**src/rtl/operand_issue_if.sv**
```systemverilog
// Operand-issue slot bundle: decoded-instruction input side and ALU-facing output side.
// master drives the instruction/flush/out_ready; slave (operand_issue) drives the slot outputs.
interface operand_issue_if #(
    parameter int unsigned DATA_WIDTH = 32,
    parameter int unsigned ADDR_WIDTH = 5
);
    logic                  in_valid;
    logic                  in_ready;
    logic [ADDR_WIDTH-1:0] rs1;
    logic [ADDR_WIDTH-1:0] rs2;
    logic [DATA_WIDTH-1:0] imm;
    logic                  ALUsrc;
    logic [2:0]            ALUCtrl_in;
    logic                  flush;
    logic                  out_valid;
    logic                  out_ready;
    logic [DATA_WIDTH-1:0] ALUop1;
    logic [DATA_WIDTH-1:0] ALUop2;
    logic [2:0]            ALUCtrl;

    modport master (
        output in_valid, rs1, rs2, imm, ALUsrc, ALUCtrl_in, flush, out_ready,
        input  in_ready, out_valid, ALUop1, ALUop2, ALUCtrl
    );

    modport slave (
        input  in_valid, rs1, rs2, imm, ALUsrc, ALUCtrl_in, flush, out_ready,
        output in_ready, out_valid, ALUop1, ALUop2, ALUCtrl
    );
endinterface

```
**src/rtl/operand_issue.sv**
```systemverilog
// Operand-issue stage: register file, operand select and a one-slot valid/ready pipeline register.
// Define OPERAND_BYPASS_EN to forward a same-cycle write-back into the captured operands.
module operand_issue #(
    parameter int unsigned DATA_WIDTH = 32,
    parameter int unsigned ADDR_WIDTH = 5
) (
    input  logic                  clk,
    input  logic                  rst_n,
    operand_issue_if.slave        bus,
    input  logic                  we3_i,
    input  logic [ADDR_WIDTH-1:0] ad3_i,
    input  logic [DATA_WIDTH-1:0] wd3_i,
    output logic [DATA_WIDTH-1:0] a0_o
);
    localparam int unsigned NumRegs = 1 << ADDR_WIDTH;
    localparam logic [ADDR_WIDTH-1:0] A0Idx = ADDR_WIDTH'(10);

    logic [DATA_WIDTH-1:0] rf_q [NumRegs];
    logic                  valid_q, valid_d;
    logic [DATA_WIDTH-1:0] op1_q, op2_q, a0_q;
    logic [DATA_WIDTH-1:0] rd1, rd2, op2_d;
    logic [2:0]            ctrl_q;
    logic                  wr_en, capture;

    assign wr_en   = we3_i && (ad3_i != '0);
    assign capture = bus.in_valid && bus.in_ready && !bus.flush;

    always_comb begin
        rd1 = (bus.rs1 == '0) ? '0 : rf_q[bus.rs1];
        rd2 = (bus.rs2 == '0) ? '0 : rf_q[bus.rs2];
`ifdef OPERAND_BYPASS_EN
        if (wr_en && (ad3_i == bus.rs1)) rd1 = wd3_i;
        if (wr_en && (ad3_i == bus.rs2)) rd2 = wd3_i;
`else
        // Captures see the pre-write value; upstream inserts a bubble after a write.
`endif
        op2_d = bus.ALUsrc ? bus.imm : rd2;
    end

    // Flush wins over a simultaneous capture and also empties a held slot.
    always_comb begin
        valid_d = valid_q;
        if (bus.flush)          valid_d = 1'b0;
        else if (capture)       valid_d = 1'b1;
        else if (bus.out_ready) valid_d = 1'b0;
    end

    always_ff @(posedge clk or negedge rst_n) begin
        if (!rst_n) begin
            for (int i = 0; i < int'(NumRegs); i++) rf_q[i] <= '0;
            valid_q <= 1'b0;
            op1_q   <= '0;
            op2_q   <= '0;
            ctrl_q  <= 3'b000;
            a0_q    <= '0;
        end else begin
            if (wr_en) rf_q[ad3_i] <= wd3_i;
            valid_q <= valid_d;
            if (capture) begin
                op1_q  <= rd1;
                op2_q  <= op2_d;
                ctrl_q <= bus.ALUCtrl_in;
            end
            a0_q <= (wr_en && (ad3_i == A0Idx)) ? wd3_i : rf_q[A0Idx];
        end
    end

    assign bus.in_ready  = !valid_q || bus.out_ready;
    assign bus.out_valid = valid_q;
    assign bus.ALUop1    = op1_q;
    assign bus.ALUop2    = op2_q;
    assign bus.ALUCtrl   = ctrl_q;
    assign a0_o          = a0_q;
endmodule
```
**src/flat_wrapper.sv**
```systemverilog
// flat-port wrapper written by rule: the top's interface ports become plain ports
module operand_issue_flat 
#(
    parameter int unsigned DATA_WIDTH = 32,
    parameter int unsigned ADDR_WIDTH = 5
)
  (clk, rst_n, we3_i, ad3_i, wd3_i, a0_o, bus_in_valid, bus_rs1, bus_rs2, bus_imm, bus_ALUsrc, bus_ALUCtrl_in, bus_flush, bus_out_ready, bus_in_ready, bus_out_valid, bus_ALUop1, bus_ALUop2, bus_ALUCtrl);
  operand_issue_if #(.DATA_WIDTH(DATA_WIDTH), .ADDR_WIDTH(ADDR_WIDTH)) bus_i ();
  input  logic clk;
  input  logic rst_n;
  input  logic we3_i;
  input  logic [ADDR_WIDTH-1:0] ad3_i;
  input  logic [DATA_WIDTH-1:0] wd3_i;
  output logic [DATA_WIDTH-1:0] a0_o;
  input wire logic [$bits(bus_i.in_valid)-1:0] bus_in_valid;
  input wire logic [$bits(bus_i.rs1)-1:0] bus_rs1;
  input wire logic [$bits(bus_i.rs2)-1:0] bus_rs2;
  input wire logic [$bits(bus_i.imm)-1:0] bus_imm;
  input wire logic [$bits(bus_i.ALUsrc)-1:0] bus_ALUsrc;
  input wire logic [$bits(bus_i.ALUCtrl_in)-1:0] bus_ALUCtrl_in;
  input wire logic [$bits(bus_i.flush)-1:0] bus_flush;
  input wire logic [$bits(bus_i.out_ready)-1:0] bus_out_ready;
  output wire logic [$bits(bus_i.in_ready)-1:0] bus_in_ready;
  output wire logic [$bits(bus_i.out_valid)-1:0] bus_out_valid;
  output wire logic [$bits(bus_i.ALUop1)-1:0] bus_ALUop1;
  output wire logic [$bits(bus_i.ALUop2)-1:0] bus_ALUop2;
  output wire logic [$bits(bus_i.ALUCtrl)-1:0] bus_ALUCtrl;
  assign bus_i.in_valid = bus_in_valid;
  assign bus_i.rs1 = bus_rs1;
  assign bus_i.rs2 = bus_rs2;
  assign bus_i.imm = bus_imm;
  assign bus_i.ALUsrc = bus_ALUsrc;
  assign bus_i.ALUCtrl_in = bus_ALUCtrl_in;
  assign bus_i.flush = bus_flush;
  assign bus_i.out_ready = bus_out_ready;
  assign bus_in_ready = bus_i.in_ready;
  assign bus_out_valid = bus_i.out_valid;
  assign bus_ALUop1 = bus_i.ALUop1;
  assign bus_ALUop2 = bus_i.ALUop2;
  assign bus_ALUCtrl = bus_i.ALUCtrl;
  operand_issue #(.DATA_WIDTH(DATA_WIDTH), .ADDR_WIDTH(ADDR_WIDTH)) u_core (.clk(clk), .rst_n(rst_n), .bus(bus_i), .we3_i(we3_i), .ad3_i(ad3_i), .wd3_i(wd3_i), .a0_o(a0_o));
endmodule
```
**config.mk**
```make
export PLATFORM = ihp-sg13g2
export DESIGN_NAME = operand_issue_flat
export DESIGN_NICKNAME = d
export VERILOG_FILES = /design/src/rtl/operand_issue_if.sv /design/src/rtl/operand_issue.sv /design/src/flat_wrapper.sv
export SDC_FILE = /design/constraint.sdc
export NUM_CORES = 2
export LEC_CHECK = 0
export BUFFER_PORTS_ARGS = -buffer_cell sg13g2_buf_1
export CAP_MARGIN = 30
export CORE_MARGIN = 35
export CORE_UTILIZATION = 50
export DETAILED_ROUTE_END_ITERATION = 12
export PLACE_DENSITY = 0.78
export SYNTH_ARGS = -nofsm -noshare
export SYNTH_HDL_FRONTEND = slang
export SYNTH_SLANG_ARGS = --single-unit
```
**constraint.sdc**
```tcl
create_clock -name clk -period 1.13 [get_ports clk]
set_input_delay 0.113 -clock clk [delete_from_list [all_inputs] [get_ports clk]]
set_output_delay 0.113 -clock clk [all_outputs]
set_load 0.02 [all_outputs]
```
# == Word-level counts from Yosys, hierarchy flattened ==
# Cells that the tools add are included.
# classes
order_cmp,4
n_eq_ne,1
mux,16
bitwise_logic,3
n_reduce_logical,12
# ops
op,n
$bwmux 1024,1
$bmux 32 s5,2
$mux 32,9
$demux 32 s5,1
$ge 6x6->1 const B,3
$not 5->6,3
$logic_not 5->1,2
$lt 6x1->1 const B,1
$eq 5x4->1 const B,1
$logic_and 1x1->1,5
$reduce_bool 5->1,1
$mux 1,3
$reduce_bool 3->1,1
$logic_not 1->1,2
$logic_or 1x1->1,1
# word_totals
regBits,1124
input_bits,89
output_inout_bits,101
wordCells,73

# == Longest topological paths before layout ==
# logic_depth
ltp_word,6
ltp_mapped,10
ltp_nobuf,6

# == Worst setup path before layout ==
# OpenSTA, ideal clock, no wires.
# synth_path
path_type,in2reg
startpoint,input bus_rs1[2]
endpoint,"register u_core.op1_q[1], in the netlist u_core.bus.ALUop1[1]"
setup_ns,0.122
arrival_time_ns,0.991
required_time_ns,1.008
path_slack_ns,0.018
stages,8
path_buffers,4
path_cell_list,buf_8 > buf_16 > buf_16 > buf_8 > mux4_1 > mux4_1 > a22oi_1 > nand2_1
# synth_via
elab_chain_len,5
elab_cells_between_ends,6
cone_classes,4 x mux; 1 x bitwise; 1 x reduce/logical
# synth_lines
item,line,rtl
start: declaration,flat_wrapper.sv:16,input wire logic [$bits(bus_i.rs1)-1:0] bus_rs1;
$not 5->6 (implied by the code),operand_issue.sv:29,rd1 = (bus.rs1 == '0) ? '0 : rf_q[bus.rs1];
$bmux 32 s5,operand_issue.sv:29,
$mux 32 (implied by the code) (2 in series),operand_issue.sv:29,
$mux 32 (*),operand_issue.sv:29,
end signal: assignment,operand_issue.sv:60,op1_q <= rd1;
end: declaration,operand_issue.sv:20,"logic [DATA_WIDTH-1:0] op1_q, op2_q, a0_q;"
# Mark *: on every way between the ends. The rest lies on a longest branch, timed or not. The select of a mux whose other input is x is not followed.
# A chain may end at the register's enable or synchronous reset.

# == Worst setup path after layout ==
# layout_path
startpoint,"register u_core.valid_q, in the netlist u_core.bus.out_valid"
endpoint,"register u_core.op1_q[20], in the netlist u_core.bus.ALUop1[20]"
# layout_via
elab_chain_len,4
# layout_lines
item,line,rtl
start: declaration,operand_issue.sv:19,"logic valid_q, valid_d;"
start signal: assignment,operand_issue.sv:58,valid_q <= valid_d;
$logic_not 1->1,operand_issue.sv:68,assign bus.in_ready = !valid_q || bus.out_ready;
$logic_or 1x1->1,operand_issue.sv:68,
$logic_and 1x1->1 (2 in series),operand_issue.sv:26,assign capture = bus.in_valid && bus.in_ready && !bus.flush;
# Every way passes these cells.

==> flow_metrics.py <==
metrics = {
    "sta": {
        "slew_headroom": 0.869,
        "timing.final.ws_setup_ps": -153,
        "final_setup_violation_count": 38,
        "report.final.hold_viol_count": 0,
        "fin_worst_hold_slack_ps": 72.1,
        "min_period_over_period": 1.14,
        "post-route-min-period_ps": 1280,
        "fin_skew_ps": 19.8,
        "maximum_clock_rate_ghz": 0.779,
        "fanout_violations": 1,
        "maxSlewViolCount": 0,
        "unrepaired_setup_endpoints_after_global_routing": "yes",
        "tns_ps": -2700,
        "worstMarginPinSlew_ps": 328,
    },
    "critical_path": {
        "worst_path_largest_cell_delay_ps": 170,
        "critical_path_cell_count": 10,
        "timing.critical_path.required_ps": 1420,
        "setup.worst_path.class": "reg -> reg",
        "critical_path.slowest_cell": "sg13g2_dfrbpq_1",
        "critPathMaxFanout": 4,
        "setup.worst_path.end_class": "register",
        "path_buf_inv": 4,
        "path_cells": "nand2b_1, and2_2, buf_1, buf_8, nand2b_1, buf_8, buf_4, nor4_2, o21ai_1, o21ai_1",
        "worst-endpoint-arrival_ps": 1580,
        "worst_setup_path_start_kind": "register",
        "r2r.worst_path.cells": 10,
        "crit_family": "simple AND/OR/NAND/NOR gates",
    },
    "finish": {
        "share_of_post_route_cells_with_drive_strength_above_1": 0.193,
        "num_antenna_cells": 0,
        "multi_input_comb_area_um2": 46100,
        "areaGrowthSynthToFinish_pct": 20.9,
        "num-fill-cells": 9267,
        "final_net_count": 5421,
        "layout.area.seq_um2": 53500,
    },
    "routing": {
        "postRouteAntennaNets": 0,
        "drc_errors": 0,
        "via_count": 42600,
        "drt_first_pass_iters": 8,
        "post_drt_via_cell_ratio": 7.97,
        "drtIter0Drc": 3368,
        "drt-wirelength-per-cell_um": 52.8,
        "detail_route.wirelength_mm": 282,
    },
    "die": {
        "tap_cell_count": 0,
        "starting_density_of_the_core": 0.504,
        "fp-row-count": 122,
        "dieWidth_um": 535,
        "ios": 190,
        "die_area_um2": 286000,
        "floorplan_die_height_um": 535,
        "core_area_um2": 214000,
    },
    "cts": {
        "tritoncts.num_buffers": 186,
        "clockRootBuffer": "sg13g2_buf_16",
        "clk_pin_slew_worst_paths_ps": 30,
        "cts_tree": "built",
        "clock-sinks": 1092,
        "clockBufferDepth": 4,
        "worst_skew_pair.late_latency_ps": 430,
        "cts_max_level": 5,
    },
    "placement": {
        "buffer_ports.inserted": 189,
        "place.gp.congestion": 0.558,
        "detailed_place_hpwl_mm": 211,
    },
    "synthesis": {
        "netlist_top_cells_area": "sg13g2_dfrbpq_1 50%, sg13g2_mux2_1 19%, sg13g2_mux4_1 16%",
        "ys_seq_elements": 1092,
        "yosysWarnings": 1,
        "netlist_top_cells_count": "1120 x sg13g2_mux2_1, 1092 x sg13g2_dfrbpq_1, 458 x sg13g2_mux4_1",
        "synth_nets": 4132,
        "synth_top_area_cell": "sg13g2_dfrbpq_1",
        "netlist_instances": 4043,
        "synth_top_flop_cell": "sg13g2_dfrbpq_1",
        "post_synth_num_cell_types": 35,
        "synthMostInstantiatedCell": "sg13g2_mux2_1",
        "seq_area_frac_synth": 0.496,
        "portion_of_synthesized_cell_area_occupied_by_the_leading_cell_type": 0.496,
        "syn_area_um2": 108000,
        "synthesis.area_per_instance_um2": 26.7,
    },
    "power_and_ir_drop": {
        "ir_drop_mv": 21.1,
        "total_power_w": 0.120,
        "power.density_nw_per_um2": 922,
        "p_leak_nw": 6590,
    },
    "run_status": {
        "failed_checks": "max-fanout violations, negative setup slack",
        "status": "finished with violations",
    },
    "global_routing": {
        "grt_antenna_before_repair": 0,
        "first_global_vias": 43400,
        "grt_total_ovfl": 0,
        "grt_max_degree": 17,
        "total_track_usage": 0.122,
        "grt_pass1_wl_mm": 397,
    },
    "worst_hold_path": {
        "holdCritPathClass": "in -> reg",
        "min_path_cells": 2,
    },
    "flow_run": {
        "max_cap_violations": 0,
    },
}
## power by group
part           switching, W  internal, W
clock network        0.0125       0.0251
logic               0.00668      0.00981
registers           0.00403       0.0621
total                0.0232       0.0970
## metal layers
metal   up-vias  GRT usage  routed length, um
Metal1    19300          -                  -
Metal2    21300      0.285             135000
Metal3     1962      0.199             126000
Metal4       52     0.0136              19400
Metal5        -   0.000786                725
## repair_timing
action                                  CTS  global route
endpoints found under the setup margin   60            63
setup buffers                            19            24
resized for setup                        71            72
hold buffers                             67             0
pin swaps                                30            48
endpoints found under the hold margin   139             0
## final cells by class
cell class	instances	area share
clock inverter	1	0.0000834
clock buffer	195	0.0678
inverter	29	0.00131
sequential	1092	0.410
timing repair buffer	1597	0.167
multi-input combinational	2426	0.354
## kinds of logic (layout without fill, tap and decap cells)
kind of cell,count (synthesis),in the layout,share of synthesized area
DFF,1092,1092,0.496
AOI/OAI and AO/OA,340,340,0.0341
buffers and inverters,525,1822,0.0788
and+or+nand+nor,508,508,0.0411
muxes,1578,1578,0.350
## flip-flops by register name (all words and copies together), names as in the netlist
name / flops
u_core.rf_q: 992
u_core.a0_o: 32
u_core.bus.ALUop1: 32
u_core.bus.ALUop2: 32
u_core.bus.ALUCtrl: 3
u_core.bus.out_valid: 1
## metrics by stage
stage / area [um^2] / std cells / utilization / worst slack (ps)
6_report: 130000 / 5340 / 0.609 / -153
5_1_grt: 130000 / 5340 / 0.609 / -251
4_1_cts: 130000 / 5326 / 0.607 / -119
3_5_place_dp: 119000 / 5050 / 0.558 / -651
3_3_place_gp: 119000 / 5046 / 0.557 / -625
2_1_floorplan: 108000 / 4043 / - / 17.7
## path summary, 6_finish.rpt
kind | start | to | slack (ps)
max in group asynchronous | rst_n | u_core.rf_q[638] | 180
worst min register to register | u_core.bus.ALUop2[7] | u_core.bus.ALUop2[7] | 300
min in group asynchronous | rst_n | u_core.rf_q[254] | 150
worst max-delay path | u_core.bus.out_valid | u_core.bus.ALUop1[20] | -150
worst min-delay path | wd3_i[16] | u_core.rf_q[176] | 70
worst max register to register | u_core.bus.out_valid | u_core.bus.ALUop1[20] | -150
## placed cells by master, fill, tap and decap left out, drive strengths merged
master	n
buf	1725
and3	15
nand3	72
a22oi	72
dlygate4sd3	67
mux2	1120
a221oi	80
nor2b	55
dfrbpq	1092
mux4	458
or2	17
inv	30
nor2	110
nand4	6
a21o	6
nor3	54
a21oi	80
nand2b	62
nor4	8
and2	9
or3	5
nand3b	2
o21ai	102
nand2	93
(Power assumes the default switching activity.)
